The PDK used here is IHP SG13G2 with a modified .lib file: the timing, capacitance and power values were changed, while the .lef, .gds and wire RC files are unchanged. All results below are for the modified .lib, and differ from what the original PDK gives.

### config.mk
export PLATFORM = ihp-sg13g2
export DESIGN_NAME = video_coord_gen_flat
export DESIGN_NICKNAME = d
export VERILOG_FILES = /design/src/rtl/video_coord_gen_if.sv /design/src/rtl/video_coord_gen.sv /design/src/flat_wrapper.sv
export SDC_FILE = /design/constraint.sdc
export NUM_CORES = 1
export LEC_CHECK = 0
export BUFFER_PORTS_ARGS = -buffer_cell sg13g2_buf_2
export CAP_MARGIN = 20
export CELL_PAD_IN_SITES_DETAIL_PLACEMENT = 0
export CELL_PAD_IN_SITES_GLOBAL_PLACEMENT = 2
export CORE_ASPECT_RATIO = 2
export CORE_MARGIN = 22
export CORE_UTILIZATION = 44
export DETAILED_ROUTE_END_ITERATION = 8
export HOLD_SLACK_MARGIN = 0.12
export LIB_FILES = /design/modified/sg13g2_stdcell_typ_1p20V_25C.lib
export PLACE_DENSITY_LB_ADDON = 0.1
export SETUP_SLACK_MARGIN = 0.3
export SLEW_MARGIN = 5
export SYNTH_ARGS = -nofsm -noshare
export SYNTH_HDL_FRONTEND = slang
export SYNTH_SLANG_ARGS = --single-unit
export TNS_END_PERCENT = 10
### constraint.sdc
create_clock -name clk -period 2.4 [get_ports clk]
set_clock_uncertainty 0.1 [all_clocks]
set_input_delay 0.48 -clock clk [delete_from_list [all_inputs] [get_ports clk]]
set_output_delay 0.48 -clock clk [all_outputs]
set_load 0.01 [all_outputs]
### src/rtl/video_coord_gen_if.sv
// rtl/video_coord_gen_if.sv - video timing/coordinate output bundle
// Purpose: groups the raster outputs of video_coord_gen so that downstream
//          blocks (e.g. the colour-ramp mapper) take them as one port.
// Signals:
//   hsync, vsync - sync outputs at the generator's configured polarity
//   de           - data enable, high on active pixels
//   x_pos, y_pos - normalised 0..255 coordinates, zero outside active
//   sof          - one-cycle pulse on the first active pixel of a frame
// Modports: master (generator side, drives), slave (consumer side, reads).
interface video_coord_gen_if;
   logic       hsync;
   logic       vsync;
   logic       de;
   logic [7:0] x_pos;
   logic [7:0] y_pos;
   logic       sof;

   modport master (output hsync, vsync, de, x_pos, y_pos, sof);
   modport slave  (input  hsync, vsync, de, x_pos, y_pos, sof);
endinterface

### src/rtl/video_coord_gen.sv
// rtl/video_coord_gen.sv - raster timing generator with normalised x/y coordinates
// Purpose: scans an H_TOTAL x V_TOTAL frame, decodes hsync/vsync/de/sof and
//          produces 8-bit coordinates spanning 0..255 across the active area
//          using fractional accumulators instead of dividers.
// Ports:
//   clk   in  pixel clock
//   rst_n in  asynchronous active-low reset
//   en    in  pixel-clock enable; every register holds while low
//   vid   out video_coord_gen_if.master: hsync, vsync, de, x_pos, y_pos, sof
// All outputs are registered decodes of the current counter state, so they
// lag the counters by one enabled edge.
module video_coord_gen #(
   parameter int H_ACTIVE = 640,
   parameter int H_FP     = 16,
   parameter int H_SYNC   = 96,
   parameter int H_BP     = 48,
   parameter int V_ACTIVE = 480,
   parameter int V_FP     = 10,
   parameter int V_SYNC   = 2,
   parameter int V_BP     = 33,
   parameter bit HS_POL   = 1'b0,
   parameter bit VS_POL   = 1'b0
) (
   input  logic                clk,
   input  logic                rst_n,
   input  logic                en,
   video_coord_gen_if.master   vid
);

   localparam int H_TOTAL = H_ACTIVE + H_FP + H_SYNC + H_BP;
   localparam int V_TOTAL = V_ACTIVE + V_FP + V_SYNC + V_BP;

   // +1 so the sync end bound always fits even if the back porch is zero
   localparam int HW = $clog2(H_TOTAL + 1);
   localparam int VW = $clog2(V_TOTAL + 1);

   // Accumulators must hold frac+256 < ACTIVE+256 <= 2*ACTIVE; keep at least 10 bits
   localparam int XW = ($clog2(H_ACTIVE) + 1 < 10) ? 10 : $clog2(H_ACTIVE) + 1;
   localparam int YW = ($clog2(V_ACTIVE) + 1 < 10) ? 10 : $clog2(V_ACTIVE) + 1;

   localparam logic [HW-1:0] H_LAST     = HW'(H_TOTAL - 1);
   localparam logic [HW-1:0] H_ACT      = HW'(H_ACTIVE);
   localparam logic [HW-1:0] H_ACT_LAST = HW'(H_ACTIVE - 1);
   localparam logic [HW-1:0] HS_START   = HW'(H_ACTIVE + H_FP);
   localparam logic [HW-1:0] HS_END     = HW'(H_ACTIVE + H_FP + H_SYNC);

   localparam logic [VW-1:0] V_LAST     = VW'(V_TOTAL - 1);
   localparam logic [VW-1:0] V_ACT      = VW'(V_ACTIVE);
   localparam logic [VW-1:0] V_ACT_LAST = VW'(V_ACTIVE - 1);
   localparam logic [VW-1:0] VS_START   = VW'(V_ACTIVE + V_FP);
   localparam logic [VW-1:0] VS_END     = VW'(V_ACTIVE + V_FP + V_SYNC);

   localparam logic [XW-1:0] X_STEP = XW'(256);
   localparam logic [XW-1:0] X_DIV  = XW'(H_ACTIVE);
   localparam logic [YW-1:0] Y_STEP = YW'(256);
   localparam logic [YW-1:0] Y_DIV  = YW'(V_ACTIVE);

   logic [HW-1:0] h_cnt;
   logic [VW-1:0] v_cnt;
   logic [XW-1:0] x_frac;
   logic [YW-1:0] y_frac;
   logic [7:0]    x_int;
   logic [7:0]    y_int;

   logic          h_wrap;
   logic          v_wrap;
   logic          de_next;
   logic [XW-1:0] x_t;
   logic [YW-1:0] y_t;

   assign h_wrap  = (h_cnt == H_LAST);
   assign v_wrap  = (v_cnt == V_LAST);
   assign de_next = (h_cnt < H_ACT) && (v_cnt < V_ACT);
   assign x_t     = x_frac + X_STEP;
   assign y_t     = y_frac + Y_STEP;

   // Invariant: x_int*H_ACTIVE + x_frac == h_cnt*256 with x_frac < H_ACTIVE.
   // Since 256 <= H_ACTIVE one step raises x_int by at most one. Stepping stops
   // once h_cnt reaches H_ACTIVE-1, so x_int never exceeds 255 and fits 8 bits.
   always_ff @(posedge clk or negedge rst_n) begin
      if (!rst_n) begin
         h_cnt     <= '0;
         v_cnt     <= '0;
         x_frac    <= '0;
         y_frac    <= '0;
         x_int     <= '0;
         y_int     <= '0;
         vid.de    <= 1'b0;
         vid.sof   <= 1'b0;
         vid.x_pos <= '0;
         vid.y_pos <= '0;
         vid.hsync <= ~HS_POL;
         vid.vsync <= ~VS_POL;
      end else if (en) begin
         h_cnt <= h_wrap ? '0 : h_cnt + 1'b1;

         if (h_wrap) begin
            x_frac <= '0;
            x_int  <= '0;
         end else if (h_cnt < H_ACT_LAST) begin
            if (x_t >= X_DIV) begin
               x_frac <= x_t - X_DIV;
               x_int  <= x_int + 8'd1;
            end else begin
               x_frac <= x_t;
            end
         end

         // Vertical state steps once per line, on the same edge as the h wrap
         if (h_wrap) begin
            v_cnt <= v_wrap ? '0 : v_cnt + 1'b1;
            if (v_wrap) begin
               y_frac <= '0;
               y_int  <= '0;
            end else if (v_cnt < V_ACT_LAST) begin
               if (y_t >= Y_DIV) begin
                  y_frac <= y_t - Y_DIV;
                  y_int  <= y_int + 8'd1;
               end else begin
                  y_frac <= y_t;
               end
            end
         end

         vid.de    <= de_next;
         vid.sof   <= (h_cnt == '0) && (v_cnt == '0);
         vid.x_pos <= de_next ? x_int : 8'd0;
         vid.y_pos <= de_next ? y_int : 8'd0;
         vid.hsync <= ((h_cnt >= HS_START) && (h_cnt < HS_END)) ? HS_POL : ~HS_POL;
         vid.vsync <= ((v_cnt >= VS_START) && (v_cnt < VS_END)) ? VS_POL : ~VS_POL;
      end
   end

endmodule

### src/flat_wrapper.sv
// flat-port wrapper written by rule: the top's interface ports become plain ports
module video_coord_gen_flat 
#(
   parameter int H_ACTIVE = 640,
   parameter int H_FP     = 16,
   parameter int H_SYNC   = 96,
   parameter int H_BP     = 48,
   parameter int V_ACTIVE = 480,
   parameter int V_FP     = 10,
   parameter int V_SYNC   = 2,
   parameter int V_BP     = 33,
   parameter bit HS_POL   = 1'b0,
   parameter bit VS_POL   = 1'b0
)
  (clk, rst_n, en, vid_hsync, vid_vsync, vid_de, vid_x_pos, vid_y_pos, vid_sof);
  video_coord_gen_if vid_i ();
  input  logic clk;
  input  logic rst_n;
  input  logic en;
  output wire logic [$bits(vid_i.hsync)-1:0] vid_hsync;
  output wire logic [$bits(vid_i.vsync)-1:0] vid_vsync;
  output wire logic [$bits(vid_i.de)-1:0] vid_de;
  output wire logic [$bits(vid_i.x_pos)-1:0] vid_x_pos;
  output wire logic [$bits(vid_i.y_pos)-1:0] vid_y_pos;
  output wire logic [$bits(vid_i.sof)-1:0] vid_sof;
  assign vid_hsync = vid_i.hsync;
  assign vid_vsync = vid_i.vsync;
  assign vid_de = vid_i.de;
  assign vid_x_pos = vid_i.x_pos;
  assign vid_y_pos = vid_i.y_pos;
  assign vid_sof = vid_i.sof;
  video_coord_gen #(.H_ACTIVE(H_ACTIVE), .H_FP(H_FP), .H_SYNC(H_SYNC), .H_BP(H_BP), .V_ACTIVE(V_ACTIVE), .V_FP(V_FP), .V_SYNC(V_SYNC), .V_BP(V_BP), .HS_POL(HS_POL), .VS_POL(VS_POL)) u_core (.clk(clk), .rst_n(rst_n), .en(en), .vid(vid_i));
endmodule
### ihp-sg13g2_excerpts/config.mk
# Excerpt of ihp-sg13g2/config.mk
# The design's config.mk overrides what is set with ?=.
export DONT_USE_CELLS += \
sg13g2_lgcp_1 \
sg13g2_sighold \
sg13g2_slgcp_1 \
sg13g2_dfrbp_2
export MIN_ROUTING_LAYER    ?= Metal2
export MAX_ROUTING_LAYER    ?= Metal5
### ihp-sg13g2_excerpts/tech.lef
# Excerpt of ihp-sg13g2/lef/sg13g2_tech.lef
LAYER Metal2
  TYPE ROUTING ;
  DIRECTION VERTICAL ;
  PITCH 0.48 ;
  WIDTH 0.20 ;
END Metal2
LAYER Metal3
  TYPE ROUTING ;
  DIRECTION HORIZONTAL ;
  PITCH 0.42 ;
  WIDTH 0.20 ;
END Metal3
LAYER Metal4
  TYPE ROUTING ;
  DIRECTION VERTICAL ;
  PITCH 0.48 ;
  WIDTH 0.20 ;
END Metal4
LAYER Metal5
  TYPE ROUTING ;
  DIRECTION HORIZONTAL ;
  PITCH 0.42 ;
  WIDTH 0.20 ;
END Metal5
# Excerpt of ihp-sg13g2/lef/sg13g2_stdcell.lef
SITE CoreSite
  CLASS CORE ;
  SIZE 0.48 BY 3.78 ;
END CoreSite
### ihp-sg13g2_excerpts/setRC.tcl
# Excerpt of ihp-sg13g2/setRC.tcl
# kohm/um and pF/um, for estimates until the routed wires are extracted.
set_layer_rc -layer Metal2 -resistance 2.53519E-03 -capacitance 1.69121E-04
set_layer_rc -layer Metal3 -resistance 1.54329E-03 -capacitance 1.82832E-04
set_layer_rc -layer Metal4 -resistance 6.31424E-04 -capacitance 1.66454E-04
set_layer_rc -layer Metal5 -resistance 6.84051E-04 -capacitance 8.57431E-05
set_wire_rc -signal -resistance 2.07259E-03 -capacitance 1.73072E-04
set_wire_rc -clock -resistance 2.48603E-03 -capacitance 1.44812E-04
### ihp-sg13g2_excerpts/modified/cells.lib
/* Modified .lib (not the original IHP SG13G2 values) */
/* An excerpt, not the whole library; the values are the modified ones that the flow read. Cells:
   for some kinds of gate, the type with the most instances after synthesis (run 1). Some cells of
   the worst setup path after synthesis (run 1) are included. Some of that path's arcs have their
   delay table, with only the index points near the path's slews and loads. Where several tables fit
   an arc's edges, the slowest sets its delay; tables that set no delay on this path are left out.
   Further tables are examples, with their first few index points only. Everything else is left out.
   */
/* /design/modified/sg13g2_stdcell_typ_1p20V_25C.lib (modified) */
library (sg13g2_stdcell_typ_1p20V_25C) {
  delay_model : table_lookup;
  capacitive_load_unit (1,pf);
  leakage_power_unit : "1pW";
  time_unit : "1ns";
  voltage_unit : "1V";
  nom_voltage : 1.2;
  power_lut_template (POWER_7x7ds1) {
    variable_1 : input_transition_time;
    variable_2 : total_output_net_capacitance;
  }
  lu_table_template (TIMING_DELAY_7x7ds1) {
    variable_1 : input_net_transition;
    variable_2 : total_output_net_capacitance;
  }
  power_lut_template (passive_POWER_7x1ds1) {
    variable_1 : input_transition_time;
  }
  cell (sg13g2_a21oi_1) {
    area : 9.072;
    cell_leakage_power : 216.362;
    pin (Y) {
      direction : "output";
      function : "!((A1*A2)+B1)";
      max_capacitance : 0.3;
      internal_power () {
        related_pin : "B1";
        rise_power (POWER_7x7ds1) {
          index_1 ("0.0186, 0.0966");
          index_2 ("0.001, 0.0234");
          values ( \
            "0.00277802, 0.0033323", \
            "0.00270439, 0.00302401" \
          );
        }
      }
    }
    pin (A1) {
      direction : "input";
      capacitance : 0.00310434;
      rise_capacitance : 0.0030755;
      fall_capacitance : 0.00313318;
    }
    pin (A2) {
      direction : "input";
      capacitance : 0.00314097;
      rise_capacitance : 0.00318869;
      fall_capacitance : 0.00309325;
    }
    pin (B1) {
      direction : "input";
      capacitance : 0.00296464;
      rise_capacitance : 0.00303726;
      fall_capacitance : 0.00289202;
    }
  }
  cell (sg13g2_a221oi_1) {
    area : 14.5152;
    pin (Y) {
      direction : "output";
      function : "!((A1*A2)+(B1*B2)+C1)";
      max_capacitance : 0.3;
      timing () {
        related_pin : "C1";
        timing_sense : negative_unate;
        timing_type : combinational;
        when : "(!A1 * !A2 * B1 * !B2)";
        cell_rise (TIMING_DELAY_7x7ds1) {
          index_1 ("0.0186, 0.0966, 0.174");
          index_2 ("0.001, 0.0234, 0.039");
          values ( \
            "0.0565769, 0.211933, 0.317778", \
            "0.0829871, 0.241967, 0.348276", \
            "0.101642, 0.27179, 0.37799" \
          );
        }
      }
    }
    pin (A1) {
      direction : "input";
      capacitance : 0.00305555;
      rise_capacitance : 0.00302949;
      fall_capacitance : 0.00308161;
    }
    pin (A2) {
      direction : "input";
      capacitance : 0.00309254;
      rise_capacitance : 0.00314228;
      fall_capacitance : 0.00304282;
    }
    pin (B1) {
      direction : "input";
      capacitance : 0.00301227;
      rise_capacitance : 0.0030037;
      fall_capacitance : 0.00302084;
    }
    pin (B2) {
      direction : "input";
      capacitance : 0.00311121;
      rise_capacitance : 0.00317781;
      fall_capacitance : 0.00304462;
    }
    pin (C1) {
      direction : "input";
      capacitance : 0.00294158;
      rise_capacitance : 0.00302137;
      fall_capacitance : 0.00286178;
    }
  }
  cell (sg13g2_and2_1) {
    area : 9.072;
    cell_leakage_power : 184.397;
    pin (X) {
      direction : "output";
      function : "(A*B)";
      max_capacitance : 0.3;
      timing () {
        related_pin : "B";
        timing_sense : positive_unate;
        timing_type : combinational;
        cell_fall (TIMING_DELAY_7x7ds1) {
          index_1 ("0.0186, 0.0966, 0.174");
          index_2 ("0.001, 0.0234");
          values ( \
            "0.0503847, 0.0967313", \
            "0.07984, 0.127114", \
            "0.0991068, 0.147486" \
          );
        }
      }
    }
    pin (A) {
      direction : "input";
      capacitance : 0.00213575;
      rise_capacitance : 0.00213727;
      fall_capacitance : 0.00213422;
    }
    pin (B) {
      direction : "input";
      capacitance : 0.00213034;
      rise_capacitance : 0.00217518;
      fall_capacitance : 0.0020855;
    }
  }
  cell (sg13g2_buf_1) {
    area : 7.2576;
    cell_leakage_power : 156.65;
    pin (X) {
      direction : "output";
      function : "A";
      max_capacitance : 0.3;
    }
    pin (A) {
      direction : "input";
      capacitance : 0.00239919;
      rise_capacitance : 0.00243029;
      fall_capacitance : 0.00236809;
    }
  }
  cell (sg13g2_buf_4) {
    area : 14.5152;
    pin (X) {
      direction : "output";
      function : "A";
      max_capacitance : 1.2;
      timing () {
        related_pin : "A";
        timing_sense : positive_unate;
        timing_type : combinational;
        cell_fall (TIMING_DELAY_7x7ds1) {
          index_1 ("0.0186, 0.0966, 0.174");
          index_2 ("0.001, 0.0936");
          values ( \
            "0.0562001, 0.113981", \
            "0.0898606, 0.14855", \
            "0.112073, 0.172639" \
          );
        }
      }
    }
    pin (A) {
      direction : "input";
      capacitance : 0.00392428;
      rise_capacitance : 0.00409075;
      fall_capacitance : 0.00375782;
    }
  }
  cell (sg13g2_dfrbpq_1) {
    area : 48.9888;
    cell_leakage_power : 796.405;
    pin (Q) {
      direction : "output";
      function : "IQ";
      max_capacitance : 0.3;
      timing () {
        related_pin : "CLK";
        timing_sense : non_unate;
        timing_type : rising_edge;
        cell_rise (TIMING_DELAY_7x7ds1) {
          index_1 ("0.0186, 0.0966, 0.174");
          index_2 ("0.001, 0.0234, 0.039");
          values ( \
            "0.115671, 0.163951, 0.196005", \
            "0.143473, 0.192179, 0.224319", \
            "0.162468, 0.211085, 0.243217" \
          );
        }
      }
    }
    pin (CLK) {
      direction : "input";
      capacitance : 0.00293586;
      rise_capacitance : 0.00314751;
      fall_capacitance : 0.00268893;
      internal_power () {
        rise_power (passive_POWER_7x1ds1) {
          index_1 ("0.0186, 0.0966, 0.174");
          values ( \
            "0.00806416, 0.00778216, 0.00780144" \
          );
        }
      }
    }
    pin (D) {
      direction : "input";
      capacitance : 0.0015048;
      rise_capacitance : 0.0014941;
      fall_capacitance : 0.0015155;
    }
    pin (RESET_B) {
      direction : "input";
      capacitance : 0.00539186;
      rise_capacitance : 0.00540239;
      fall_capacitance : 0.00538308;
    }
    ff (IQ,IQN) {
      clear : "RESET_B'";
      clocked_on : "CLK";
      next_state : "D";
    }
  }
  cell (sg13g2_inv_1) {
    area : 5.4432;
    cell_leakage_power : 86.9444;
    pin (Y) {
      direction : "output";
      function : "!(A)";
      max_capacitance : 0.3;
      timing () {
        related_pin : "A";
        timing_sense : negative_unate;
        timing_type : combinational;
        cell_rise (TIMING_DELAY_7x7ds1) {
          index_1 ("0.0186, 0.0966");
          index_2 ("0.001, 0.0234");
          values ( \
            "0.0217986, 0.0899907", \
            "0.0422234, 0.135022" \
          );
        }
      }
    }
    pin (A) {
      direction : "input";
      capacitance : 0.00309685;
      rise_capacitance : 0.00315274;
      fall_capacitance : 0.00304097;
    }
  }
  cell (sg13g2_mux2_1) {
    area : 18.144;
    cell_leakage_power : 342.411;
    pin (X) {
      direction : "output";
      function : "(!S*A0)+(S*A1)";
      max_capacitance : 0.3;
      timing () {
        related_pin : "A0";
        timing_sense : positive_unate;
        timing_type : combinational;
        cell_rise (TIMING_DELAY_7x7ds1) {
          index_1 ("0.0186, 0.0966, 0.174");
          index_2 ("0.001, 0.0234, 0.039");
          values ( \
            "0.043547, 0.0824729, 0.10694", \
            "0.0631221, 0.102231, 0.126752", \
            "0.0764428, 0.116044, 0.140644" \
          );
        }
      }
    }
    pin (A0) {
      direction : "input";
      capacitance : 0.0025303;
      rise_capacitance : 0.00256894;
      fall_capacitance : 0.00249165;
    }
    pin (A1) {
      direction : "input";
      capacitance : 0.002625;
      rise_capacitance : 0.00266348;
      fall_capacitance : 0.00258651;
    }
    pin (S) {
      direction : "input";
      capacitance : 0.00459578;
      rise_capacitance : 0.0046379;
      fall_capacitance : 0.00455367;
    }
  }
  cell (sg13g2_nand2_1) {
    area : 7.2576;
    cell_leakage_power : 125.118;
    pin (Y) {
      direction : "output";
      function : "!(A*B)";
      max_capacitance : 0.3;
    }
    pin (A) {
      direction : "input";
      capacitance : 0.00202015;
      rise_capacitance : 0.00204935;
      fall_capacitance : 0.00199095;
    }
    pin (B) {
      direction : "input";
      capacitance : 0.00208468;
      rise_capacitance : 0.00216722;
      fall_capacitance : 0.00200214;
    }
  }
  cell (sg13g2_nand3_1) {
    area : 9.072;
    pin (Y) {
      direction : "output";
      function : "!(A*B*C)";
      max_capacitance : 0.3;
      timing () {
        related_pin : "B";
        timing_sense : negative_unate;
        timing_type : combinational;
        cell_fall (TIMING_DELAY_7x7ds1) {
          index_1 ("0.0966, 0.174, 0.3294");
          index_2 ("0.001, 0.0234");
          values ( \
            "0.0618547, 0.173991", \
            "0.0752208, 0.198597", \
            "0.0932428, 0.240651" \
          );
        }
      }
    }
    pin (A) {
      direction : "input";
      capacitance : 0.00201584;
      rise_capacitance : 0.00204102;
      fall_capacitance : 0.00199066;
    }
    pin (B) {
      direction : "input";
      capacitance : 0.00210664;
      rise_capacitance : 0.00218044;
      fall_capacitance : 0.00203285;
    }
    pin (C) {
      direction : "input";
      capacitance : 0.00208542;
      rise_capacitance : 0.00217017;
      fall_capacitance : 0.00200066;
    }
  }
  cell (sg13g2_nor2_1) {
    area : 7.2576;
    cell_leakage_power : 160.872;
    pin (Y) {
      direction : "output";
      function : "!(A+B)";
      max_capacitance : 0.3;
      timing () {
        related_pin : "A";
        timing_sense : negative_unate;
        timing_type : combinational;
        cell_rise (TIMING_DELAY_7x7ds1) {
          index_1 ("0.0186, 0.0966, 0.174");
          index_2 ("0.001, 0.0234");
          values ( \
            "0.0318804, 0.131417", \
            "0.0498641, 0.15507", \
            "0.0596357, 0.175709" \
          );
        }
      }
    }
    pin (A) {
      direction : "input";
      capacitance : 0.0022197;
      rise_capacitance : 0.00219889;
      fall_capacitance : 0.0022405;
    }
    pin (B) {
      direction : "input";
      capacitance : 0.00213091;
      rise_capacitance : 0.00218472;
      fall_capacitance : 0.0020771;
    }
  }
  cell (sg13g2_o21ai_1) {
    area : 9.072;
    cell_leakage_power : 134.238;
    pin (Y) {
      direction : "output";
      function : "!((A1+A2)*B1)";
      max_capacitance : 0.3;
      timing () {
        related_pin : "A1";
        timing_sense : negative_unate;
        timing_type : combinational;
        cell_rise (TIMING_DELAY_7x7ds1) {
          index_1 ("0.0186, 0.0966, 0.174");
          index_2 ("0.001, 0.0234, 0.039");
          values ( \
            "0.0461206, 0.154303, 0.228379", \
            "0.0657903, 0.176662, 0.250934", \
            "0.07858, 0.195798, 0.270341" \
          );
        }
      }
      internal_power () {
        related_pin : "B1";
        rise_power (POWER_7x7ds1) {
          index_1 ("0.0186, 0.0966, 0.174");
          index_2 ("0.001, 0.0234");
          values ( \
            "0.00181245, 0.00236207", \
            "0.00164831, 0.00210947", \
            "0.001807, 0.00195466" \
          );
        }
      }
    }
    pin (A1) {
      direction : "input";
      capacitance : 0.00273096;
      rise_capacitance : 0.00280599;
      fall_capacitance : 0.00265593;
    }
    pin (A2) {
      direction : "input";
      capacitance : 0.00270589;
      rise_capacitance : 0.00285731;
      fall_capacitance : 0.00255446;
    }
    pin (B1) {
      direction : "input";
      capacitance : 0.0025998;
      rise_capacitance : 0.00267269;
      fall_capacitance : 0.00252691;
    }
  }
  cell (sg13g2_or3_1) {
    area : 12.7008;
    cell_leakage_power : 124.361;
    pin (X) {
      direction : "output";
      function : "(A+B+C)";
      max_capacitance : 0.3;
      timing () {
        related_pin : "A";
        timing_sense : positive_unate;
        timing_type : combinational;
        cell_rise (TIMING_DELAY_7x7ds1) {
          index_1 ("0.0186, 0.0966, 0.174");
          index_2 ("0.001, 0.0234");
          values ( \
            "0.0509996, 0.104436", \
            "0.0832992, 0.137047", \
            "0.105259, 0.159869" \
          );
        }
      }
    }
    pin (A) {
      direction : "input";
      capacitance : 0.00189379;
      rise_capacitance : 0.00190151;
      fall_capacitance : 0.00188607;
    }
    pin (B) {
      direction : "input";
      capacitance : 0.00184517;
      rise_capacitance : 0.001872;
      fall_capacitance : 0.00181834;
    }
    pin (C) {
      direction : "input";
      capacitance : 0.00175425;
      rise_capacitance : 0.00182455;
      fall_capacitance : 0.00168395;
    }
  }
  cell (sg13g2_xnor2_1) {
    area : 14.5152;
    cell_leakage_power : 393.429;
    pin (Y) {
      direction : "output";
      function : "!(A^B)";
      max_capacitance : 0.3;
      timing () {
        related_pin : "A";
        timing_sense : non_unate;
        timing_type : combinational;
        cell_rise (TIMING_DELAY_7x7ds1) {
          index_1 ("0.0186, 0.0966");
          index_2 ("0.001, 0.0234");
          values ( \
            "0.055484, 0.190143", \
            "0.0835766, 0.222955" \
          );
        }
      }
    }
    pin (A) {
      direction : "input";
      capacitance : 0.00427256;
      rise_capacitance : 0.00429778;
      fall_capacitance : 0.00424734;
    }
    pin (B) {
      direction : "input";
      capacitance : 0.00386712;
      rise_capacitance : 0.0038833;
      fall_capacitance : 0.00385093;
    }
  }
}
(results with the modified .lib)
# == The excerpt's cells in the synthesized netlist (run 1) ==
# synth_cell_usage
cell_type,count,area_um2
dfrbpq_1,65,3184.3
inv_1,32,174.2
o21ai_1,27,244.9
nand2_1,23,166.9
a21oi_1,22,199.6
nand3_1,19,172.4
nor2_1,13,94.3
xnor2_1,12,174.2
and2_1,12,108.9
buf_1,8,58.1
or3_1,7,88.9
mux2_1,5,90.7
buf_4,2,29.0
a221oi_1,1,14.5
other types (17),94,1075.3
all cells,342,5876.2

# == Cell delays on the worst setup path before layout (run 1) ==
# No wires, ideal clock.
# synth_path_start
kind,input to register
input_arrival_ns,0.4800
# synth_path_arcs
cell_type,arc,edge_in_out,input_slew_ns,fanout,load_pF,arc_delay_ns
nand2b_1,B->Y,rise->fall,0.0000,3,0.0068,0.0436
a221oi_1,C1->Y,fall->rise,0.0422,7,0.0161,0.1702
nand3_1,B->Y,rise->fall,0.2485,1,0.0038,0.1005
buf_4,A->X,fall->fall,0.0662,5,0.0136,0.0847
and2_1,B->X,fall->fall,0.0245,1,0.0038,0.0583
buf_4,A->X,fall->fall,0.0206,6,0.0166,0.0668
a21o_1,A2->X,fall->fall,0.0250,1,0.0015,0.0973
# synth_path_end
arrival_time_ns,1.1013
t_required_ns,2.2124
path_slack_ns,1.1111

(results with the modified .lib)
==> flow_summary.toml, run 1 <==
[power]
leakagePower_nw = 786.9
power_density_mw_per_mm2 = 453.2
pwr-share-seq = 0.437
ir_drop_v = 0.003382
internal_power_mw = 2.424
power.share.clock = 0.462
switchingPower_uw = 717.2
power.share.switching = 0.2282
p_comb_frac = 0.101

[sta]
whs_ps = 122.6
drv_slew = 0
max_freq_ghz = 0.7566
setup_viol = 0
fin_tns_setup_ps = 0
slew_headroom = 0.8510
drv_fanout = 1
finalCritPeriodShare = 0.5507
finalHoldViolCount = 0
period_needed_ps = 1322
rsz0062_at_grt = "false"
worst_pin_slew_ps = 373.7

[clock_tree]
insertion_delay_ps = 270
numCtsBuffers = 17
hold_buffers = 2
cts_resized = 0
cts_tree = "built"
root_buffer = "buf_8"
cts.clk_slew.worst_paths_ps = 20
clock_path_buffers = 2
htree_levels = 4
clock_sinks = 65
cts_setup_buffers = 0

[place]
dp_cells = 368
dp_hpwl_um = 8018
io_buffers = 22
place_congestion = 0.4765

[finish]
num-nets-final = 392
ff_latch_area_mm2 = 0.003184
final_cells = 402
n_fill_cell = 766
num_antenna_cells = 0
syn_to_final_growth_pct = 17.97
drive_gt1_frac = 0.1095
multiInputGateArea_mm2 = 0.002362

[synth]
yosysTopAreaCell = "dfrbpq_1"
ys_types = 31
yosys_warnings = 1
synth_top_cells_by_count = "65 x dfrbpq_1, 32 x inv_1, 27 x o21ai_1, 23 x nand2_1, 22 x a21oi_1"
ys.flop_type = "dfrbpq_1"
ys_seq_area_frac = 0.5419
synth_area_leaders = "dfrbpq_1 54%, o21ai_1 4.2%, a21oi_1 3.4%"
yosysTopAreaCellShare = 0.5419
synth_most_common_cell = "dfrbpq_1"
syn_inst = 342
synth.avg_cell_area_um2 = 17.18
netlist_area_mm2 = 0.005877
ys_ff_latch = 65
synthesis.nets = 345

[global_route]
antenna_found_initial = 0
grt_max_degree = 17
grt_pass1_vias = 2487
grt_first_pass_wirelength_um = 16900
grt.total_usage = 0.06000
grt.overflow.total = 0

[route]
drt-total-wl_um = 10660
vias = 2533
viasPerCell = 6.301
ant_nets = 0
post-route-drc-count = 0
wl_per_cell_um = 26.50
drtIter0Drc = 113
first_pass_iters = 4

[worst_setup_path]
criticalPathCategory = "register to register"
path_max_fanout = 8
critPathCaptureType = "register"
cp.arrival_ps = 1400
crit_required_ps = 2470
critPathLaunchType = "register"

[die]
io_pins = 23
dieArea_mm2 = 0.02608
core_area_mm2 = 0.01326
dieWidth_um = 125.7
taps = 0
chipHeight_um = 207.4
initial_utilization = 0.4431
row_count = 43

[hold_path]
hp-class = "register to register"

[outcome]
violations = "fanout limit"
status = "finished with violations"

[flow_run]
cap_viol_max_count = 0
-- kinds of logic (layout without fill, tap and decap cells) --
logic type,Yosys count,count (layout),share of synthesized area
and+or+nand+nor,134,134,0.2229
AOI/OAI and AO/OA,75,75,0.1265
DFF,65,65,0.5419
buffers and inverters,48,108,0.05620
xor gates and xnor gates,15,15,0.03705
muxes,5,5,0.01544
-- layer usage --
layer / routed length (um) / global-route usage / up-vias
Metal1: - / - / 1361
Metal2: 6544 / 0.1782 / 1145
Metal3: 3951 / 0.07564 / 27
Metal4: 158 / 0 / 0
Metal5: 0 / 0 / -
-- per-stage QoR --
| step | instance area (um2) | utilization | setup slack (ps) | power, mW |
|---|---|---|---|---|
| 2_1_floorplan | 5877 | - | 1111 | 1.577 |
| 3_3_place_gp | 6069 | 0.4576 | 869.5 | 1.700 |
| 3_5_place_dp | 6069 | 0.4576 | 832.4 | 1.706 |
| 4_1_cts | 6933 | 0.5227 | 1061 | 3.173 |
| 5_1_grt | 6933 | 0.5227 | 937.1 | 3.283 |
| 6_report | 6933 | 0.5227 | 1078 | 3.142 |
-- power groups by stage --
stage / Combinational (mW) / Clock (mW) / Sequential (mW)
6_report: 0.317 / 1.45 / 1.37
5_1_grt: 0.362 / 1.52 / 1.40
3_5_place_dp: 0.320 / 0 / 1.39
2_1_floorplan: 0.228 / 0 / 1.35
4_1_cts: 0.322 / 1.47 / 1.38
3_3_place_gp: 0.316 / 0 / 1.38
-- state kept, by name (all words and copies together), names as in the netlist --
register          count
u_core.h_cnt         10
u_core.v_cnt         10
u_core.vid.x_pos      8
u_core.vid.y_pos      8
u_core.x_int          8
u_core.y_int          8
u_core.y_frac         5
u_core.x_frac         4
u_core.vid.de         1
u_core.vid.hsync      1
u_core.vid.sof        1
u_core.vid.vsync      1
-- placed cells by master, fill, tap and decap left out, types with 12 or more instances in the layout --
cell      count
inv_1        47
buf_2        24
nor2_1       13
nand3_1      19
xnor2_1      12
nand2_1      23
a21oi_1      22
a22oi_1      18
o21ai_1      27
buf_16       16
dfrbpq_1     65
nand4_1      12
buf_1        18
and2_1       12
-- layout make-up --
| type | instances | share of cell area |
|---|---|---|
| clock inverters | 15 | 0.01178 |
| repair buffers | 44 | 0.05496 |
| inverters | 32 | 0.02512 |
| clock buffers | 17 | 0.1081 |
| multi-input cells | 229 | 0.3407 |
| flip-flops and latches | 65 | 0.4593 |
-- final timing paths --
check | from | end | slack, ps | cells past startpoint
max reg2reg | u_core.h_cnt[1]$_DFFE_PN0P_ | u_core.x_int[3]$_DFFE_PN0P_ | 1080 | 6
min reg2reg | u_core.y_frac[7]$_DFFE_PN0P_ | u_core.y_frac[7]$_DFFE_PN0P_ | 120 | 2
min | u_core.y_frac[7]$_DFFE_PN0P_ | u_core.y_frac[7]$_DFFE_PN0P_ | 120 | 2
max in group asynchronous | rst_n | u_core.vid.x_pos[6]$_DFFE_PN0P_ | 1350 | 4
min in group asynchronous | rst_n | u_core.y_int[0]$_DFFE_PN0P_ | 330 | 1
max | u_core.h_cnt[1]$_DFFE_PN0P_ | u_core.x_int[3]$_DFFE_PN0P_ | 1080 | 6
-- critical path: stages (launching register included) --
cell,delay [ps]
dfrbpq_1,160
nand4_1,200
nor4_2,300
or4_1,190
buf_1,150
or3_1,80
a21oi_1,50
Note: power is estimated with default switching activity, not from simulation.
==> inputs of run 2 (changes only) <==
--- a/config.mk
+++ b/config.mk
@@ -11,7 +11,7 @@
 export CELL_PAD_IN_SITES_GLOBAL_PLACEMENT = 2
 export CORE_ASPECT_RATIO = 2
 export CORE_MARGIN = 22
-export CORE_UTILIZATION = 44
+export CORE_UTILIZATION = 37
 export DETAILED_ROUTE_END_ITERATION = 8
 export HOLD_SLACK_MARGIN = 0.12
 export LIB_FILES = /design/modified/sg13g2_stdcell_typ_1p20V_25C.lib
==> constraint.sdc (replaced) <==
create_clock -name clk -period 1.1 [get_ports clk]
set_clock_uncertainty 0.1 [all_clocks]
set_input_delay 0.22 -clock clk [delete_from_list [all_inputs] [get_ports clk]]
set_output_delay 0.22 -clock clk [all_outputs]
set_load 0.01 [all_outputs]
(results with the modified .lib)
==> run 2 against run 1 <==
Effect of this change:
- the flow still finishes with violations (fanout limit)
- die area grew 13%
- final area grew 13%
- highest routed layer unchanged
- flip-flop and latch count is the same
- setup slack lost 1000 ps
- largest power group unchanged
- global-route usage shrank 0.092 points
==> flow_summary.toml, run 2 (synthesized netlist as in run 1, its figures left out) <==
[global_route]
antenna_found_initial = 0
grt.overflow.total = 0
grt_max_degree = 17
grt.total_usage = 0.05907
grt_pass1_vias = 2800
grt_first_pass_wirelength_um = 18890

[worst_setup_path]
crit_required_ps = 1180
path_max_fanout = 4
criticalPathCategory = "register to register"
cp.arrival_ps = 1150
critPathLaunchType = "register"
critPathCaptureType = "register"

[clock_tree]
clock_path_buffers = 2
htree_levels = 4
cts_tree = "built"
numCtsBuffers = 17
root_buffer = "buf_8"
clock_sinks = 65
insertion_delay_ps = 270
cts.clk_slew.worst_paths_ps = 20

[finish]
finish.utilization = 0.5069
drive_gt1_frac = 0.2576
largestRegisters = "u_core.h_cnt: 10 flops, u_core.v_cnt: 10 flops"
num-nets-final = 448
mostFrequentLayoutCell = "inv_1"
mostFrequentLayoutCells = "45 x inv_1, 43 x buf_1, 39 x dfrbpq_1, 31 x buf_2, 27 x o21ai_1"
syn_to_final_growth_pct = 33.19
final_area_mm2 = 0.007827
num_antenna_cells = 0

[route]
ant_nets = 0
wl_metal4_um = 469
viasPerCell = 6.087
wl_metal3_um = 4259
wl_per_cell_um = 26.04
first_pass_iters = 4
drt-metal2-wl_um = 7196
post-route-drc-count = 0
vias = 2788
highest_layer = "Metal4"
drt-total-wl_um = 11930
drtIter0Drc = 209

[power]
ir_drop_v = 0.008277
leakagePower_nw = 950.4
power_density_mw_per_mm2 = 915.9

[die]
core_area_mm2 = 0.01544
taps = 0
dieArea_mm2 = 0.02958
io_pins = 23
chipHeight_um = 222.2
initial_utilization = 0.3806
dieWidth_um = 133.1
row_count = 46

[place]
postPlaceCellArea_mm2 = 0.006485
dp_hpwl_um = 9158
io_buffers = 22
place_congestion = 0.4782

[sta]
period_needed_ps = 1069
finalHoldViolCount = 0
whs_ps = 118.9
worst_pin_slew_ps = 187.4
finalCritPeriodShare = 0.9716
setup_viol = 0
rsz0062_at_grt = "true"
drv_slew = 0
max_freq_ghz = 0.9357
drv_fanout = 1
slew_headroom = 0.9253

[flow_run]
cap_viol_max_count = 0

[outcome]
violations = "fanout limit"
status = "finished with violations"

[hold_path]
hp-class = "register to register"
run 2: cell count changes in the layout (fill, tap and decap cells not counted), moves of 4 or more:
cell,change
buf_2,+7
buf_8,+20
dfrbpq_1,-26
dfrbpq_2,+26
and2_2,+4
buf_1,+25
and2_1,-4
run 2: timing repair:
action / CTS / global route
setup buffers: 7 / 2
hold buffers: 3 / 0
gates resized for setup: 18 / 57
cloned: 0 / 0
endpoints found under the hold margin: 7 / 0
pin swaps: 19 / 39
endpoints found under the setup margin: 77 / 79
run 2: routing by layer:
layer / vias up / global-route usage
Metal2: 1245 / 0.1725
Metal5: - / 0
Metal1: 1481 / -
Metal3: 62 / 0.07529
Metal4: 0 / 0.001110
run 2: critical path, cell delays in order, from the launching register on:
cell and delay, ps:
dfrbpq_1 130, nand4_1 180, buf_2 130, o21ai_1 80, buf_1 80, buf_1 70
or4_1 70, and3_1 80, or3_1 50
run 2: path summary, 6_finish.rpt:
check	cells past startpoint	endpoint	slack (ps)	start
hold reg to reg	1	u_core.h_cnt[9]$_DFFE_PN0P_	120	u_core.h_cnt[9]$_DFFE_PN0P_
hold / removal	1	u_core.h_cnt[9]$_DFFE_PN0P_	120	u_core.h_cnt[9]$_DFFE_PN0P_
max in group asynchronous	3	u_core.x_int[6]$_DFFE_PN0P_	340	rst_n
min in group asynchronous	2	u_core.vid.y_pos[0]$_DFFE_PN0P_	130	rst_n
setup / recovery	8	u_core.x_int[7]$_DFFE_PN0P_	30	u_core.h_cnt[4]$_DFFE_PN0P_
setup reg to reg	8	u_core.x_int[7]$_DFFE_PN0P_	30	u_core.h_cnt[4]$_DFFE_PN0P_
run 2: where the power goes:
group / internal [mW] / switching [mW]
clock network: 2.23 / 0.930
logic: 0.554 / 0.499
registers: 2.74 / 0.216
total: 5.52 / 1.65
run 2: layout make-up:
type / count / area, um2
fillers: 911 / 7613
flip-flops and latches: 65 / 3231
multi-input cells: 229 / 2426
repair buffers: 100 / 1158
clock buffers: 17 / 749.3
inverters: 32 / 181.4
clock inverters: 15 / 81.65
run 2: metrics by stage:
step	instances	TNS [ps]	setup slack, ps	total power [mW]
5_1_grt	458	-81.51	-18.93	7.499
3_5_place_dp	414	-14.56	-7.920	3.887
4_1_cts	456	0	48.38	7.103
3_3_place_gp	414	0	1.220	3.872
6_report	458	0	31.24	7.169
2_1_floorplan	342	0	74.29	3.442
==> inputs of run 3 (changes only) <==
--- a/config.mk
+++ b/config.mk
@@ -5,13 +5,14 @@
 export SDC_FILE = /design/constraint.sdc
 export NUM_CORES = 1
 export LEC_CHECK = 0
+export ABC_AREA = 1
 export BUFFER_PORTS_ARGS = -buffer_cell sg13g2_buf_2
 export CAP_MARGIN = 20
 export CELL_PAD_IN_SITES_DETAIL_PLACEMENT = 0
 export CELL_PAD_IN_SITES_GLOBAL_PLACEMENT = 2
 export CORE_ASPECT_RATIO = 2
 export CORE_MARGIN = 22
-export CORE_UTILIZATION = 37
+export CORE_UTILIZATION = 35
 export DETAILED_ROUTE_END_ITERATION = 8
 export HOLD_SLACK_MARGIN = 0.12
 export LIB_FILES = /design/modified/sg13g2_stdcell_typ_1p20V_25C.lib
(results with the modified .lib)
==> run 3 against run 2 <==
Effect of this change:
- the flow still finishes with violations (fanout limit)
- die area grew 9.0%
- area after synthesis grew 6.2%
- clock-buffer cell count is the same
- synthesized cell count grew 29%
- non-clock buffer count grew 3
- sequential power shrank 4%
- via count grew 16%
- highest routed layer unchanged
- critical path depth shrank 1
- combinational power shrank 16%
- setup slack gained 150 ps
- final area grew 6.5%
==> flow_summary.toml, run 3 <==
[outcome]
status = "finished with violations"
violations = "fanout limit"

[synth]
ys.flop_type = "dfrbpq_1"
synth_top_cells_by_count = "113 x nand2_1, 65 x dfrbpq_1, 52 x inv_1, 46 x nor2_1, 40 x o21ai_1"
syn_inst = 440
yosys_warnings = 1
yosysTopAreaCellShare = 0.5100
synth_area_leaders = "dfrbpq_1 51%, nand2_1 13%, o21ai_1 5.8%"
ys_ff_latch = 65
netlist_area_mm2 = 0.006243
yosysTopAreaCell = "dfrbpq_1"
ys_types = 23
synth_most_common_cell = "nand2_1"
synthesis.nets = 443
synth.avg_cell_area_um2 = 14.19
ys_seq_area_frac = 0.5100

[place]
dp_cells = 486
io_buffers = 22
place_congestion = 0.4799
postPlaceCellArea_mm2 = 0.006686
dp_hpwl_um = 10020

[sta]
slew_headroom = 0.9094
max_freq_ghz = 1.094
finalHoldViolCount = 0
setup_viol = 0
drv_fanout = 1
period_needed_ps = 914.3
drv_slew = 0
rsz0062_at_grt = "true"
worst_pin_slew_ps = 227.2
fin_tns_setup_ps = 0
finalCritPeriodShare = 0.8312

[finish]
mostFrequentLayoutCells = "99 x nand2_1, 58 x inv_1, 51 x dfrbpq_1, 41 x nor2_1, 40 x o21ai_1"
num_antenna_cells = 0
mostFrequentLayoutCell = "nand2_1"
final_area_mm2 = 0.008335
largestRegisters = "u_core.h_cnt: 10 flops, u_core.v_cnt: 10 flops"
drive_gt1_frac = 0.2312
num-nets-final = 561
final_cells = 571
n_fill_cell = 1091
syn_to_final_growth_pct = 33.51

[route]
post-route-drc-count = 0
wl_metal3_um = 4833
wl_metal4_um = 301
ant_nets = 0
drtIter0Drc = 164
wl_per_cell_um = 23.51
viasPerCell = 5.662
vias = 3233
first_pass_iters = 5
drt-total-wl_um = 13430
drt-metal2-wl_um = 8291
highest_layer = "Metal4"

[global_route]
grt_pass1_vias = 3299
antenna_found_initial = 0
grt_first_pass_wirelength_um = 21300
grt.overflow.total = 0
grt_max_degree = 17
grt.total_usage = 0.06050

[die]
io_pins = 23
taps = 0
chipHeight_um = 232.9
initial_utilization = 0.3583
dieWidth_um = 138.4
dieArea_mm2 = 0.03224
core_area_mm2 = 0.01743
row_count = 49

[power]
leakagePower_nw = 1109
ir_drop_v = 0.006590
power_density_mw_per_mm2 = 828.3
finalPower_mw = 6.904

[clock_tree]
numCtsBuffers = 17
cts.clk_slew.worst_paths_ps = 20
htree_levels = 4
clock_sinks = 65
insertion_delay_ps = 270
root_buffer = "buf_8"
clock_path_buffers = 2
cts_tree = "built"

[worst_setup_path]
criticalPathCategory = "register to register"
crit_required_ps = 1180
critPathCaptureType = "register"
path_max_fanout = 4
cp.arrival_ps = 990
critPathLaunchType = "register"

[hold_path]
hp-class = "register to register"

[flow_run]
cap_viol_max_count = 0
## run 3: changes by cell type in the layout (fill, tap and decap cells not counted), moves of 13 or more
cell,change
dlygate4sd3_1,+23
buf_8,-17
a22oi_1,-18
nand2_1,+79
nand2_2,+25
inv_1,+13
nand3_1,+15
nor2_1,+31
a21oi_1,-15
o21ai_1,+13
## run 3: kinds of logic (layout without fill, tap and decap cells)
kind of cell	Yosys count	in the layout	share of synthesized area
and+or+nand+nor	262	262	0.3470
DFF	65	65	0.5100
buffers and inverters	57	188	0.05144
AOI/OAI and AO/OA	45	45	0.06597
xor gates and xnor gates	11	11	0.02557
## run 3: timing repair
action | 4_1_cts | 5_1_grt
gates cloned | 0 | 0
resized for setup | 29 | 30
setup endpoints to repair | 75 | 80
pin swaps | 13 | 20
hold buffers | 24 | 2
setup buffers | 19 | 8
endpoints found under the hold margin | 27 | 4
## run 3: final timing paths
check / startpoint / to / slack, ps / cells after the start
max: u_core.h_cnt[0]$_DFFE_PN0P_ / u_core.v_cnt[7]$_DFFE_PN0P_ / 190 / 7
min: u_core.y_int[3]$_DFFE_PN0P_ / u_core.y_int[3]$_DFFE_PN0P_ / 120 / 2
max reg2reg: u_core.h_cnt[0]$_DFFE_PN0P_ / u_core.v_cnt[7]$_DFFE_PN0P_ / 190 / 7
min reg2reg: u_core.y_int[3]$_DFFE_PN0P_ / u_core.y_int[3]$_DFFE_PN0P_ / 120 / 2
max in group asynchronous: rst_n / u_core.y_int[3]$_DFFE_PN0P_ / 380 / 3
min in group asynchronous: rst_n / u_core.v_cnt[1]$_DFFE_PN0P_ / 140 / 2
## run 3: report_power, final
group / internal (mW) / switching (mW) / total (mW)
Clock: 2.23 / 0.943 / 3.17
Sequential: 2.66 / 0.185 / 2.85
Combinational: 0.433 / 0.451 / 0.884
## run 3: worst max-delay path: stages, from the launching register on
cell	delay [ps]
dfrbpq_2	140
nand2_2	70
nor2_2	70
inv_2	50
nor3_2	110
buf_2	100
nand3_1	80
xnor2_1	110
## run 3: area by class of cell
cell class	instances	area [um2]	share of cell area
inverters	53	313.9	0.03766
flip-flops and latches	65	3210	0.3851
multi-input cells	318	2858	0.3428
clock buffers	17	749.3	0.08990
repair buffers	103	1123	0.1347
clock inverters	15	81.65	0.009795
## run 3: per-layer routing
layer,track usage,vias to the layer above
Metal1,-,1720
Metal2,0.1766,1455
Metal3,0.07729,58
Metal4,0.001012,0
Metal5,0,-
## run 3: through the flow
stage	worst slack (ps)	hold WS [ps]	util
floorplan	305.7	90.61	-
global placement	77.17	95.59	0.3837
detailed placement	60.87	98.49	0.3837
CTS	185.6	24.35	0.4683
global route	119.4	132.2	0.4783
finish	185.7	116.5	0.4783
